--- src/rtl/alu_pkg.sv ---
// alu_pkg: shared definitions for the ALU and its two-client arbiter.
//   DEF_W          default datapath width
//   OP_*           ALU opcodes; 9..14 are reserved and treated as illegal
//   state_e        arbiter sequencing states
//   is_illegal()   true for the reserved opcode range
package alu_pkg;

  localparam int DEF_W = 16;

  localparam logic [3:0] OP_NOOP  = 4'd0;
  localparam logic [3:0] OP_ADD   = 4'd1;
  localparam logic [3:0] OP_SUB   = 4'd2;
  localparam logic [3:0] OP_MULT  = 4'd3;
  localparam logic [3:0] OP_DIV   = 4'd4;
  localparam logic [3:0] OP_AND   = 4'd5;
  localparam logic [3:0] OP_OR    = 4'd6;
  localparam logic [3:0] OP_XOR   = 4'd7;
  localparam logic [3:0] OP_NOT   = 4'd8;
  localparam logic [3:0] OP_RESET = 4'd15;

  localparam logic [3:0] OP_ILL_LO = 4'd9;
  localparam logic [3:0] OP_ILL_HI = 4'd14;

  typedef enum logic [1:0] {
    IDLE  = 2'd0,
    ISSUE = 2'd1,
    RESP  = 2'd2
  } state_e;

  function automatic logic is_illegal(input logic [3:0] op);
    return (op >= OP_ILL_LO) && (op <= OP_ILL_HI);
  endfunction

endpackage

--- src/rtl/rr_arb2.sv ---
// rr_arb2: combinational two-way round-robin grant.
//   valid[1:0]  in   request lines
//   prio        in   requester that wins when both are valid
//   grant[1:0]  out  one-hot grant (all zero when nothing is valid)
// The priority pointer itself lives in the instantiating block.
module rr_arb2 (
  input  logic [1:0] valid,
  input  logic       prio,
  output logic [1:0] grant
);

  always_comb begin
    // NOTE: assigning a default before any condition keeps this purely
    // combinational; a path that leaves grant unassigned would infer a latch.
    grant = valid;
    if (valid == 2'b11) begin
      grant = prio ? 2'b10 : 2'b01;
    end
  end

endmodule

--- src/rtl/alu_arbiter.sv ---
// alu_arbiter: shares one ALU between two clients.
//   clk, rst_n                       clock, asynchronous active-low reset
//   reqN_valid/ready                 request handshake per client (N = 0, 1)
//   reqN_op, reqN_a, reqN_b          request payload
//   rsp_valid/ready                  response handshake
//   rsp_id, rsp_data, rsp_err        owner, result and error flag
//   alu_in1, alu_in2, alu_opcode     ALU drive (NOOP / 0 except in ISSUE)
//   alu_out                          ALU combinational result
// Sequence: IDLE (arbitrate, accept) -> ISSUE (one ALU cycle) -> RESP
// (hold until consumed). Rejected operations never reach the ALU, so the
// shared accumulator is left untouched by them.
module alu_arbiter
  import alu_pkg::*;
#(
  parameter int W = DEF_W
) (
  input  logic         clk,
  input  logic         rst_n,
  input  logic         req0_valid,
  output logic         req0_ready,
  input  logic [3:0]   req0_op,
  input  logic [W-1:0] req0_a,
  input  logic [W-1:0] req0_b,
  input  logic         req1_valid,
  output logic         req1_ready,
  input  logic [3:0]   req1_op,
  input  logic [W-1:0] req1_a,
  input  logic [W-1:0] req1_b,
  output logic         rsp_valid,
  input  logic         rsp_ready,
  output logic         rsp_id,
  output logic [W-1:0] rsp_data,
  output logic         rsp_err,
  output logic [W-1:0] alu_in1,
  output logic [W-1:0] alu_in2,
  output logic [3:0]   alu_opcode,
  input  logic [W-1:0] alu_out
);

  state_e       state_q, state_d;
  logic         prio_q, prio_d;
  logic [3:0]   op_q, op_d;
  logic [W-1:0] b_q, b_d;
  logic         id_q, id_d;
  logic [3:0]   alu_op_q, alu_op_d;
  logic [W-1:0] alu_in1_q, alu_in1_d;
  logic [W-1:0] alu_in2_q, alu_in2_d;
  logic         rsp_valid_q, rsp_valid_d;
  logic         rsp_id_q, rsp_id_d;
  logic [W-1:0] rsp_data_q, rsp_data_d;
  logic         rsp_err_q, rsp_err_d;

  logic [1:0]   grant;
  logic         idle;
  logic         win_id;
  logic [3:0]   win_op;
  logic [W-1:0] win_a, win_b;
  logic         win_reject;
  logic         div0_q;

  rr_arb2 u_arb (
    .valid ({req1_valid, req0_valid}),
    .prio  (prio_q),
    .grant (grant)
  );

  assign idle    = (state_q == IDLE);
  assign win_id  = grant[1];
  assign win_op  = win_id ? req1_op : req0_op;
  assign win_a   = win_id ? req1_a  : req0_a;
  assign win_b   = win_id ? req1_b  : req0_b;
  // Rejected requests are steered to NOOP before they are issued.
  assign win_reject = ((win_op == OP_DIV) && (win_b == '0)) || is_illegal(win_op);
  assign div0_q     = (op_q == OP_DIV) && (b_q == '0);

  // Ready is gated by rst_n so it reads low for the whole reset window,
  // even while a client holds valid high.
  assign req0_ready = rst_n && idle && grant[0];
  assign req1_ready = rst_n && idle && grant[1];

  always_comb begin
    state_d     = state_q;
    prio_d      = prio_q;
    op_d        = op_q;
    b_d         = b_q;
    id_d        = id_q;
    alu_op_d    = alu_op_q;
    alu_in1_d   = alu_in1_q;
    alu_in2_d   = alu_in2_q;
    rsp_valid_d = rsp_valid_q;
    rsp_id_d    = rsp_id_q;
    rsp_data_d  = rsp_data_q;
    rsp_err_d   = rsp_err_q;

    case (state_q)
      IDLE: begin
        if (grant != 2'b00) begin
          op_d    = win_op;
          b_d     = win_b;
          id_d    = win_id;
          prio_d  = ~win_id;
          state_d = ISSUE;
          if (win_reject) begin
            alu_op_d  = OP_NOOP;
            alu_in1_d = '0;
            alu_in2_d = '0;
          end else begin
            alu_op_d  = win_op;
            alu_in1_d = win_a;
            alu_in2_d = win_b;
          end
        end
      end

      ISSUE: begin
        alu_op_d    = OP_NOOP;
        alu_in1_d   = '0;
        alu_in2_d   = '0;
        rsp_valid_d = 1'b1;
        rsp_id_d    = id_q;
        if (div0_q) begin
          rsp_data_d = '1;
          rsp_err_d  = 1'b1;
        end else if (is_illegal(op_q)) begin
          rsp_data_d = '0;
          rsp_err_d  = 1'b1;
        end else begin
          rsp_data_d = alu_out;
          rsp_err_d  = 1'b0;
        end
        state_d = RESP;
      end

      RESP: begin
        if (rsp_ready) begin
          rsp_valid_d = 1'b0;
          state_d     = IDLE;
        end
      end

      default: state_d = IDLE;
    endcase
  end

  always_ff @(posedge clk or negedge rst_n) begin
    if (!rst_n) begin
      state_q     <= IDLE;
      prio_q      <= 1'b0;
      op_q        <= OP_NOOP;
      b_q         <= '0;
      id_q        <= 1'b0;
      alu_op_q    <= OP_NOOP;
      alu_in1_q   <= '0;
      alu_in2_q   <= '0;
      rsp_valid_q <= 1'b0;
      rsp_id_q    <= 1'b0;
      rsp_data_q  <= '0;
      rsp_err_q   <= 1'b0;
    end else begin
      state_q     <= state_d;
      prio_q      <= prio_d;
      op_q        <= op_d;
      b_q         <= b_d;
      id_q        <= id_d;
      alu_op_q    <= alu_op_d;
      alu_in1_q   <= alu_in1_d;
      alu_in2_q   <= alu_in2_d;
      rsp_valid_q <= rsp_valid_d;
      rsp_id_q    <= rsp_id_d;
      rsp_data_q  <= rsp_data_d;
      rsp_err_q   <= rsp_err_d;
    end
  end

  assign alu_opcode = alu_op_q;
  assign alu_in1    = alu_in1_q;
  assign alu_in2    = alu_in2_q;
  assign rsp_valid  = rsp_valid_q;
  assign rsp_id     = rsp_id_q;
  assign rsp_data   = rsp_data_q;
  assign rsp_err    = rsp_err_q;

endmodule

--- config.mk ---
export PLATFORM = ihp-sg13g2
export DESIGN_NAME = alu_arbiter
export DESIGN_NICKNAME = d
export VERILOG_FILES = /design/src/rtl/alu_pkg.sv /design/src/rtl/rr_arb2.sv /design/src/rtl/alu_arbiter.sv
export SDC_FILE = /design/constraint.sdc
export NUM_CORES = 1
export LEC_CHECK = 0
export BUFFER_PORTS_ARGS = -buffer_cell sg13g2_buf_2
export CORE_MARGIN = 22
export CORE_UTILIZATION = 55
export CTS_CLUSTER_SIZE = 8
export DETAILED_ROUTE_END_ITERATION = 7
export MAX_ROUTING_LAYER = Metal4
export PLACE_DENSITY = 0.88
export SLEW_MARGIN = 10
export SYNTH_ARGS = -nofsm -noshare
export SYNTH_HDL_FRONTEND = slang
export SYNTH_SLANG_ARGS = --single-unit
--- constraint.sdc ---
create_clock -name clk -period 2.6 [get_ports clk]
set_input_delay 0.52 -clock clk [delete_from_list [all_inputs] [get_ports clk]]
set_output_delay 0.52 -clock clk [all_outputs]
set_load 0.05 [all_outputs]
==> out/metrics.yaml, run 1 <==
cpMostUsedCell: "buf_2"
multi_input_area_um2: 2670
violations: "max-fanout violations"
finalSetupViolCount: 0
min_period_over_period_pct: 64.2
synth_comb_area_leader: "simple AND/OR/NAND/NOR gates"
yosysTopAreaCellShare_pct: 56.7
synth_commonest_cells: "79 x dfrbpq_1, 75 x a21oi_1, 59 x nand2_1, 59 x o21ai_1, 38 x and2_1"
fmax_mhz: 600
clock_latency_ns: 0.33
numPortBuffers: 149
hold_buffers: 0
route.detailed.drc: 0
clock_power_share_pct: 14.9
setup_ws_ns: 0.932
first_pass_iters: 4
clkSinkCount: 79
cp-end-kind: "primary output"
irDropWorstVdd_v: 0.00612
synth_nets: 500
yosysMostFrequentCell: "dfrbpq_1"
path_class: "input port to primary output"
cts_resized: 0
dpl_worst_slack_ns: 0.759
intPower_mw: 3.39
period_needed_ns: 1.67
clock_skew_ns: 0.00512
synth_cells: 407
slew_violations: 0
yosys.area.top_type: "dfrbpq_1"
wl_metal2_mm: 8.67
worst_pin_slew_ns: 0.362
cpPeakStageDelay_ns: 0.19
rsz0062_at_grt: "no"
antenna_found_initial: 0
wl_metal3_mm: 7.39
synthTopCellsByArea: "dfrbpq_1 57%, a21oi_1 10%, o21ai_1 7.8%"
p_leak_nw: 279
nWellTaps: 0
drt-total-wl_mm: 17.1
cts_buffer_depth: 2
viasPerCell: 6.14
critPathBufInv: 2
outcome: "complete, but fails checks"
synth_mux_area_share_pct: 0.797
crit_chain: "buf_2 -> nand2b_2 -> and2_1 -> and3_1 -> buf_2"
slew_headroom_pct: 85.6
dieArea_um2: 24200
nNetsFinal: 690
gr-total-overflow: 0
wl_metal4_mm: 1.04
core_um2: 12200
tns_ns: 0
synth_area_um2: 6830
dp_hpwl_mm: 14.4
die_h_um: 155
synth.avg_cell_area_um2: 16.8
ant_nets: 0
drtIter0Drc: 268
cp_top_family: "simple AND/OR/NAND/NOR gates"
post-cts-setup-buffers: 0
critPathLaunchType: "input port"
finalHoldViolCount: 0
seqPwrFrac_pct: 50.5
pwr-share-comb_pct: 34.6
dieWidth_um: 155
grt_first_pass_wirelength_mm: 25.5
fillers: 565
routabilityCongestion: 0.755
grt_pass1_vias: 3632
regArea_um2: 3870
vias: 3660
maxCapViolations: 0
drive_gt1_share_pct: 29.2
cts_inserted_buffers: 17
cp_slowest_cell: "and2_1"
hold_class: "flip-flop to flip-flop"
synth_compound_area_share_pct: 18.0
synth-seq-cells: 79
area_delta_synth_final_pct: 26.9
powerDensity_nw_per_um2: 591
antenna_cells: 0
rows: 29
p_sw_share_pct: 34.0
arrival_ns: 1.15
clkTransAtPathRegs_ns: 0.03
drv_fanout: 1
clockRootBuffer: "buf_4"
grt_max_degree: 17
crit_required_ns: 2.08
ys_types: 28
synthSimpleGateAreaFrac_pct: 20.3
cts_tree: "done"
start_util_pct: 56.0
synth_ff_type: "dfrbpq_1"
grtUsageTotal_pct: 13.3
switching_power_mw: 1.74
io_pins: 150
htreeDepth: 4
synthXorXnorAreaFrac_pct: 0
avgRoutedWirePerCell_um: 28.7
crit_fanout: 8
yosysWarnings: 1
yosysSeqAreaShare_pct: 56.7
cells by family (layout without fill, tap and decap cells):
group,Yosys count,count (layout)
multiplexers,3,3
AO/OA/AOI/OAI,135,135
flip-flops,79,79
AND/OR/NAND/NOR,158,158
buffers and inverters,32,221
worst reg2reg max path: stages, from the launching register on:
cell      delay (ns)
dfrbpq_1        0.20
nand2b_2        0.12
nand2_1         0.20
a22oi_1         0.17
nand4_1         0.35
buf_1           0.22
o21ai_1         0.12
stage by stage:
stage / util, % / power, mW / cells / area, um^2 / hold slack (ns)
2_1_floorplan: - / 3.79 / 407 / 6830 / 0.262
6_report: 71.0 / 5.13 / 596 / 8670 / 0.283
4_1_cts: 71.0 / 5.14 / 596 / 8670 / 0.285
3_3_place_gp: 67.8 / 4.30 / 578 / 8270 / 0.272
5_1_grt: 71.0 / 5.35 / 596 / 8670 / 0.295
3_5_place_dp: 67.8 / 4.38 / 578 / 8270 / 0.275
per-layer routing:
metal | up-vias | GRT usage (%) | share of wire (%)
Metal3 | 156 | 14.6 | 43
Metal1 | 1851 | - | -
Metal5 | - | - | 0
Metal2 | 1653 | 24.6 | 51
Metal4 | 0 | 0.345 | 6.1
cell usage in the layout (no fill, tap or decap), drive strengths merged, types with 3 or more instances in the layout:
cell type | synthesis | routed
a21oi | 75 | 75
and2 | 38 | 38
and3 | 5 | 5
buf | 27 | 215
dfrbpq | 79 | 79
inv | 5 | 6
mux2 | 3 | 3
nand2 | 60 | 60
nand3 | 3 | 3
nand4 | 4 | 4
nor2 | 22 | 22
nor3 | 7 | 7
nor4 | 9 | 9
o21ai | 59 | 59
or4 | 3 | 3
registers in the layout (all words and copies together) (netlist names):
| signal | cells |
|---|---|
| rsp_valid | 1 |
| rsp_id | 1 |
| id_q | 1 |
| alu_in2 | 16 |
| rsp_err | 1 |
| prio_q | 1 |
| state_q | 2 |
| op_q | 4 |
| alu_in1 | 16 |
| b_q | 16 |
| rsp_data | 16 |
| alu_opcode | 4 |
power by group through the flow:
stage / Combinational, mW / Clock, mW / Sequential [mW]
2_1_floorplan: 0.635 / 0 / 3.16
3_3_place_gp: 1.72 / 0 / 2.59
3_5_place_dp: 1.77 / 0 / 2.60
4_1_cts: 1.78 / 0.769 / 2.59
5_1_grt: 1.90 / 0.816 / 2.63
6_report: 1.77 / 0.762 / 2.59
layout make-up:
type,count,share of cell area [%]
flip-flops and latches,79,44.6
multi-input cells,296,30.8
clock buffers,17,4.52
repair buffers,198,19.7
clock inverters,1,0.0628
inverters,5,0.335
worst paths after layout:
check | from | to | slack (ns) | cells after the start
min in group asynchronous | rst_n | alu_opcode[2]$_DFFE_PN0P_ | 0.42 | 1
worst max-delay path | req0_valid | req1_ready | 0.93 | 5
max in group asynchronous | rst_n | rsp_data[9]$_DFFE_PN0P_ | 1.16 | 6
worst min-delay path | alu_in1[1]$_DFFE_PN0P_ | alu_in1[1]$_DFFE_PN0P_ | 0.28 | 2
worst min register to register | alu_in1[1]$_DFFE_PN0P_ | alu_in1[1]$_DFFE_PN0P_ | 0.28 | 2
worst max register to register | prio_q$_DFFE_PN0P_ | alu_in1[3]$_DFFE_PN0P_ | 1.12 | 6
Power figures use the tool's default switching activity.
==> run 2, diff against run 1 <==
--- a/config.mk
+++ b/config.mk
@@ -7,11 +7,11 @@
 export LEC_CHECK = 0
 export BUFFER_PORTS_ARGS = -buffer_cell sg13g2_buf_2
 export CORE_MARGIN = 22
-export CORE_UTILIZATION = 55
+export CORE_UTILIZATION = 46
 export CTS_CLUSTER_SIZE = 8
 export DETAILED_ROUTE_END_ITERATION = 7
 export MAX_ROUTING_LAYER = Metal4
-export PLACE_DENSITY = 0.88
+export PLACE_DENSITY = 0.78
 export SLEW_MARGIN = 10
 export SYNTH_ARGS = -nofsm -noshare
 export SYNTH_HDL_FRONTEND = slang
==> constraint.sdc (replaced) <==
create_clock -name clk -period 1.4 [get_ports clk]
set_input_delay 0.28 -clock clk [delete_from_list [all_inputs] [get_ports clk]]
set_output_delay 0.28 -clock clk [all_outputs]
set_load 0.05 [all_outputs]
==> run 2 against run 1 <==
The flow still finishes with violations (max-fanout violations). Combinational power rose by 94%. Sequential power rose by 85%. Sequential cell count did not move. Largest cell class unchanged.
==> out/metrics.yaml, run 2 (synthesis results as in run 1) <==
final_common_cell: "buf_2"  # unchanged
ant_nets: 0  # unchanged
viasPerCell: 5.92  # was 6.14
stdcell_area_um2: 8830  # was 8670 um^2
switching_power_mw: 3.23  # was 1.74 mW
setup_ws_ns: 0.0831  # was 0.932 ns
maxCapViolations: 0  # unchanged
numPortBuffers: 149  # unchanged
p_sw_share_pct: 33.5  # was 34.0%
clock_latency_ns: 0.33  # about the same
drt-total-wl_mm: 17.4  # was 17.1 mm
wl_metal4_um: 540  # was 1.04 mm
finalHoldViolCount: 0  # unchanged
antenna_found_initial: 0  # unchanged
wl_metal3_mm: 7.61  # was 7.39 mm
whs_ns: 0.161  # was 0.283 ns
clock_skew_ns: 0.00694  # was 0.00512 ns
finalSetupViolCount: 0  # unchanged
core_um2: 14700  # was 12200 um^2
outcome: "complete, but fails checks"  # unchanged
violations: "max-fanout violations"  # unchanged
cp-end-kind: "flip-flop"  # was primary output
area_delta_synth_final_pct: 29.2  # was 26.9%
drive_gt1_share_pct: 30.8  # was 29.2%
slew_violations: 0  # unchanged
clkTransAtPathRegs_ns: 0.03  # about the same
nNetsFinal: 698  # was 690
post-route-util_pct: 60.1  # was 71.0%
path_class: "flip-flop to flip-flop"  # was input port to primary output
route.detailed.drc: 0  # unchanged
cts_buffer_depth: 2  # unchanged
rows: 32  # was 29
clock_power_share_pct: 14.7  # was 14.9%
crit_fanout: 7  # was 8
cts_inserted_buffers: 17  # unchanged
first_pass_iters: 4  # unchanged
dp_hpwl_mm: 14.6  # was 14.4 mm
avgRoutedWirePerCell_um: 28.7  # about the same
die_h_um: 166  # was 155 um
critPathLaunchType: "flip-flop"  # was input port
powerDensity_nw_per_um2: 1090  # was 591 nW/um^2
worst_pin_slew_ns: 0.326  # was 0.362 ns
start_util_pct: 46.5  # was 56.0%
cpPeakStageDelay_ns: 0.31  # was 0.19 ns
grt_max_degree: 17  # unchanged
gr-total-overflow: 0  # unchanged
arrival_ns: 1.50  # was 1.15 ns
crit_chain: "nand2b_2 -> and3_1 -> a22oi_1 -> nand4_1 -> buf_2 -> o21ai_1"  # was buf_2 -> nand2b_2 -> and2_1 -> and3_1 -> buf_2
final_cell_mix: "154 x buf_2, 79 x dfrbpq_1, 75 x a21oi_1"  # was 149 x buf_2, 79 x dfrbpq_1, 75 x a21oi_1
clockRootBuffer: "buf_4"  # unchanged
placed_area_um2: 8410  # was 8270 um^2
hold_class: "input port to flip-flop"  # was flip-flop to flip-flop
hold_buffers: 0  # unchanged
min_period_over_period_pct: 94.1
seqPwrFrac_pct: 49.8  # was 50.5%
irDropWorstVdd_v: 0.0405  # was 0.00612 V
dieArea_um2: 27500  # was 24200 um^2
intPower_mw: 6.41  # was 3.39 mW
crit_required_ns: 1.59  # was 2.08 ns
vias: 3573  # was 3660
p_leak_nw: 423  # was 279 nW
drv_fanout: 1  # unchanged
dieWidth_um: 166  # was 155 um
fillers: 778  # was 565
slew_headroom_pct: 87.0  # was 85.6%
routabilityCongestion: 0.775  # was 0.755
cp_slowest_cell: "nand4_1"  # was and2_1
nWellTaps: 0  # unchanged
cts_tree: "done"  # unchanged
fmax_mhz: 759
clkSinkCount: 79  # unchanged
period_needed_ns: 1.32
dpl_worst_slack_ns: -0.0220  # was 0.759 ns
grt_first_pass_wirelength_mm: 26.4  # was 25.5 mm
pwr-share-comb_pct: 35.6  # was 34.6%
grt_pass1_vias: 3791  # was 3632
htreeDepth: 4  # unchanged
grtUsageTotal_pct: 11.8  # was 13.3%
antenna_cells: 0  # unchanged
wl_metal2_mm: 9.21  # was 8.67 mm
drtIter0Drc: 205  # was 268
io_pins: 150  # unchanged
rsz0062_at_grt: "no"  # unchanged
## run 2: cell count changes in the layout (fill, tap and decap cells not counted), sizes merged
cell / change
buf: +8
## run 2: path summary, 6_finish.rpt
check / start / endpoint / slack (ns) / cells after the start
setup / recovery: prio_q$_DFFE_PN0P_ / alu_in1[12]$_DFFE_PN0P_ / 0.08 / 6
hold / removal: rsp_ready / state_q[1]$_DFFE_PN0P_ / 0.16 / 3
setup reg to reg: prio_q$_DFFE_PN0P_ / alu_in1[12]$_DFFE_PN0P_ / 0.08 / 6
hold reg to reg: alu_in2[15]$_DFFE_PN0P_ / alu_in2[15]$_DFFE_PN0P_ / 0.28 / 2
max in group asynchronous: rst_n / alu_in2[14]$_DFFE_PN0P_ / 0.59 / 4
min in group asynchronous: rst_n / alu_in2[11]$_DFFE_PN0P_ / 0.35 / 2
## run 2: worst max-delay path, delay by kind of cell, from the launching register on
kind / cells / cell delay [ns]
simple gates: 3 / 0.55
compound gates: 2 / 0.24
buf+inv: 1 / 0.20
flops: 1 / 0.18
## run 2: metrics by stage
stage                     instances  setup TNS [ns]  total power [mW]
after detailed placement        584         -0.0879              8.27
after CTS                       602               0              9.71
after floorplan                 407               0              7.04
after global placement          583               0              8.17
after global routing            604               0              10.1
final                           604               0              9.64
## run 2: per-layer routing
metal | vias to the layer above | track usage (%) | part of all wire [%]
Metal5 | - | - | 0
Metal1 | 1871 | - | -
Metal3 | 80 | 13.2 | 44
Metal4 | 0 | 0.293 | 3.1
Metal2 | 1622 | 21.5 | 53
## run 2: repair_timing
item | in CTS | in global routing
setup buffers | 0 | 2
resized for setup | 1 | 1
endpoints found under the setup margin | 1 | 1
## run 2: layout make-up
| cell class | instances | area, um^2 | share of cell area (%) |
|---|---|---|---|
| Inverter | 5 | 29.0 | 0.329 |
| Timing Repair Buffer | 206 | 1860 | 21.1 |
| Multi-Input combinational cell | 296 | 2670 | 30.2 |
| Clock buffer | 17 | 392 | 4.44 |
| Clock inverter | 1 | 5.44 | 0.0617 |
| Sequential cell | 79 | 3870 | 43.8 |
## run 2: power by group through the flow
stage	logic [mW]	registers, mW	clock network, mW
floorplan	1.18	5.86	0
finish	3.43	4.80	1.41
detailed placement	3.45	4.82	0
global route	3.71	4.87	1.52
global placement	3.36	4.80	0
CTS	3.46	4.80	1.44
==> run 3, diff against run 2 <==
--- a/config.mk
+++ b/config.mk
@@ -7,12 +7,13 @@
 export LEC_CHECK = 0
 export BUFFER_PORTS_ARGS = -buffer_cell sg13g2_buf_2
 export CORE_MARGIN = 22
-export CORE_UTILIZATION = 46
+export CORE_UTILIZATION = 45
 export CTS_CLUSTER_SIZE = 8
 export DETAILED_ROUTE_END_ITERATION = 7
 export MAX_ROUTING_LAYER = Metal4
-export PLACE_DENSITY = 0.78
+export PLACE_DENSITY = 0.79
 export SLEW_MARGIN = 10
 export SYNTH_ARGS = -nofsm -noshare
 export SYNTH_HDL_FRONTEND = slang
+export SYNTH_HIERARCHICAL = 1
 export SYNTH_SLANG_ARGS = --single-unit
==> run 3 against run 2 <==
Clock skew fell by 0.0043 ns. Fmax shrank 7.9%. Largest cell class unchanged. Worst hold slack lost 0.065 ns. Sequential share of layout area fell by 2.4 points. The run ends with max-fanout violations, negative setup slack unresolved. Wire length rose by 2.1%. Critical path type is now flip-flop to primary output.
==> out/metrics.yaml, run 3 <==
powerDensity_nw_per_um2: 1030  # was 1090 nW/um^2
switching_power_mw: 3.10  # was 3.23 mW
yosys.area.top_type: "dfrbpq_1"  # unchanged
reg2reg_from: "prio_q$_DFFE_PN0P_"  # unchanged
rr_endpoint: "alu_in1[13]$_DFFE_PN0P_"  # was alu_in1[12]$_DFFE_PN0P_
critPathBufInv: 3  # was 1
synth-seq-cells: 79  # unchanged
whs_ns: 0.0955  # was 0.161 ns
slew_headroom_pct: 90.3  # was 87.0%
crit_path_start: "prio_q$_DFFE_PN0P_"  # unchanged
drt-total-wl_mm: 17.7  # was 17.4 mm
drtIter0Drc: 139  # was 205
viasPerCell: 5.87  # was 5.92
wl_metal3_mm: 8.27  # was 7.61 mm
start_util_pct: 46.3  # was 46.5%
cts_tree: "done"  # unchanged
period_needed_ns: 1.43  # was 1.32 ns
rows: 32  # unchanged
clock_power_share_pct: 15.0  # was 14.7%
nWellTaps: 0  # unchanged
clkTransAtPathRegs_ns: 0.03  # about the same
ys_types: 30  # was 28
worst_pin_slew_ns: 0.243  # was 0.326 ns
finalSetupViolCount: 2  # was 0
dp_hpwl_mm: 14.7  # was 14.6 mm
post-route-util_pct: 62.4  # was 60.1%
cts_buffer_depth: 2  # unchanged
wl_metal4_um: 322  # was 540 um
hold_class: "input port to flip-flop"  # unchanged
r2r_cells: 9  # was 6
clock_latency_ns: 0.33  # about the same
crit_required_ns: 1.12  # was 1.59 ns
cp_top_family: "simple AND/OR/NAND/NOR gates"  # unchanged
setup_ws_ns: -0.0293  # was 0.0831 ns
yosysTopAreaCellShare_pct: 55.8  # was 56.7%
antenna_found_initial: 0  # unchanged
pwr-share-comb_pct: 36.9  # was 35.6%
clock_skew_ns: 0.00262  # was 0.00694 ns
avgRoutedWirePerCell_um: 28.0  # was 28.7 um
synthTopCellsByArea: "dfrbpq_1 56%, a21oi_1 7.5%, o21ai_1 7.2%"  # was dfrbpq_1 57%, a21oi_1 10%, o21ai_1 7.8%
fmax_mhz: 700  # was 759 MHz
core_um2: 15000  # was 14700 um^2
worst-path-stages: 6  # unchanged
ant_nets: 0  # unchanged
first_pass_iters: 4  # unchanged
irDropWorstVdd_v: 0.0228  # was 0.0405 V
htreeDepth: 4  # unchanged
tns_ns: -0.0305  # was 0 ns
final_cell_mix: "157 x buf_2, 79 x dfrbpq_1, 58 x buf_1"  # was 154 x buf_2, 79 x dfrbpq_1, 75 x a21oi_1
synth_commonest_cells: "79 x dfrbpq_1, 57 x a21oi_1, 55 x nand2_1, 55 x o21ai_1, 26 x nor2_1"  # was 79 x dfrbpq_1, 75 x a21oi_1, 59 x nand2_1, 59 x o21ai_1, 38 x and2_1
outcome: "complete, but fails checks"  # unchanged
synth_nets: 506  # was 500
dieArea_um2: 28300  # was 27500 um^2
wl_metal2_mm: 9.13  # was 9.21 mm
crit_chain: "nand2b_1 -> and2_2 -> buf_4 -> buf_8 -> and3_2 -> buf_8"  # was nand2b_2 -> and3_1 -> a22oi_1 -> nand4_1 -> buf_2 -> o21ai_1
yosysSeqAreaShare_pct: 55.8  # was 56.7%
cpMostUsedCell: "buf_8"
drv_fanout: 1  # unchanged
yosysWarnings: 4  # was 1
route.detailed.drc: 0  # unchanged
grtUsageTotal_pct: 11.7  # was 11.8%
slew_violations: 0  # unchanged
seqPwrFrac_pct: 48.1  # was 49.8%
synth_area_um2: 6940  # was 6830 um^2
crit_fanout: 8  # was 7
grt_max_degree: 17  # unchanged
dieWidth_um: 168  # was 166 um
yosysMostFrequentCell: "dfrbpq_1"  # unchanged
cp-end-kind: "primary output"  # was flip-flop
maxCapViolations: 0  # unchanged
synth_ff_type: "dfrbpq_1"  # unchanged
cpPeakStageDelay_ns: 0.18  # was 0.31 ns
drive_gt1_share_pct: 32.2  # was 30.8%
critPathLaunchType: "flip-flop"  # unchanged
p_leak_nw: 420  # was 423 nW
antenna_cells: 0  # unchanged
clockRootBuffer: "buf_4"  # unchanged
intPower_mw: 6.50  # was 6.41 mW
p_sw_share_pct: 32.3  # was 33.5%
hold_buffers: 0  # unchanged
die_h_um: 168  # was 166 um
io_pins: 150  # unchanged
critPathCapture: "req1_ready"  # was alu_in1[12]$_DFFE_PN0P_
vias: 3716  # was 3573
clkSinkCount: 79  # unchanged
rsz0062_at_grt: "yes"  # was no
area_delta_synth_final_pct: 34.7  # was 29.2%
nNetsFinal: 727  # was 698
path_class: "flip-flop to primary output"  # was flip-flop to flip-flop
synth.avg_cell_area_um2: 16.8  # about the same
finalHoldViolCount: 0  # unchanged
final_common_cell: "buf_2"  # unchanged
min_period_over_period_pct: 102  # was 94.1%
grt_first_pass_wirelength_mm: 26.7  # was 26.4 mm
numPortBuffers: 149  # unchanged
synth_cells: 413  # was 407
gr-total-overflow: 0  # unchanged
cp_slowest_cell: "dfrbpq_1"  # was nand4_1
r2r_slack_ns: 0  # was 0.08 ns
violations: "max-fanout violations, negative setup slack"  # was max-fanout violations
cts_inserted_buffers: 17  # unchanged
grt_pass1_vias: 3942  # was 3791
arrival_ns: 1.15  # was 1.50 ns
routabilityCongestion: 0.776  # was 0.775
==> run 3: what timing repair did <==
action / 4_1_cts / 5_1_grt
endpoints found under the setup margin: 39 / 41
setup buffers: 7 / 2
pin swaps: 12 / 26
gates resized for setup: 14 / 8
==> run 3: layout make-up <==
class | instances | area [um^2]
fillers | 774 | 5630
flip-flops and latches | 79 | 3870
multi-input cells | 298 | 2790
repair buffers | 233 | 2260
clock buffers | 17 | 392
inverters | 5 | 27.2
clock inverters | 1 | 5.44
==> run 3: worst min-delay path by stage <==
stage | slack [ns] | to | start | cells after the start
finish | 0.1 | state_q[1]$_DFFE_PN0P_ | rsp_ready | 2
global route | 0.07 | state_q[1]$_DFFE_PN0P_ | rsp_ready | 2
CTS | 0.08 | state_q[1]$_DFFE_PN0P_ | rsp_ready | 2
detailed placement | 0.28 | rsp_data[11]$_DFFE_PN0P_ | rsp_data[11]$_DFFE_PN0P_ | 2
global placement | 0.27 | rsp_data[14]$_DFFE_PN0P_ | rsp_data[14]$_DFFE_PN0P_ | 2
floorplan | 0.27 | prio_q$_DFFE_PN0P_ | prio_q$_DFFE_PN0P_ | 2
==> run 3: logic make-up (layout without fill, tap and decap cells) <==
family	count (synthesis)	after routing	share of synthesized area, %
muxes	3	3	0.785
and+or+nand+nor	161	161	20.8
AOI/OAI and AO/OA	134	134	18.2
DFF	79	79	55.8
buffers and inverters	36	256	4.45
==> run 3: power by group through the flow <==
stage / clock network [mW] / registers [mW] / logic, mW
floorplan: 0 / 5.40 / 1.33
global route: 1.55 / 4.69 / 3.84
finish: 1.44 / 4.62 / 3.54
global placement: 0 / 4.63 / 3.40
CTS: 1.46 / 4.63 / 3.55
detailed placement: 0 / 4.66 / 3.47
==> run 3: stage by stage <==
stage / instances / power (mW) / setup WS [ns] / instance area, um^2
6_report: 633 / 9.60 / -0.0293 / 9350
5_1_grt: 633 / 10.1 / -0.0959 / 9350
4_1_cts: 632 / 9.64 / -0.0311 / 9280
3_5_place_dp: 607 / 8.13 / -0.246 / 8750
3_3_place_gp: 606 / 8.02 / -0.164 / 8750
2_1_floorplan: 413 / 6.72 / 0.0298 / 6940
==> run 3: metal layers <==
layer | vias to the layer above | part of all wire, % | track usage (%)
Metal1 | 1945 | - | -
Metal5 | - | 0 | -
Metal2 | 1710 | 52 | 20.5
Metal3 | 61 | 47 | 13.8
Metal4 | 0 | 1.8 | 0.160
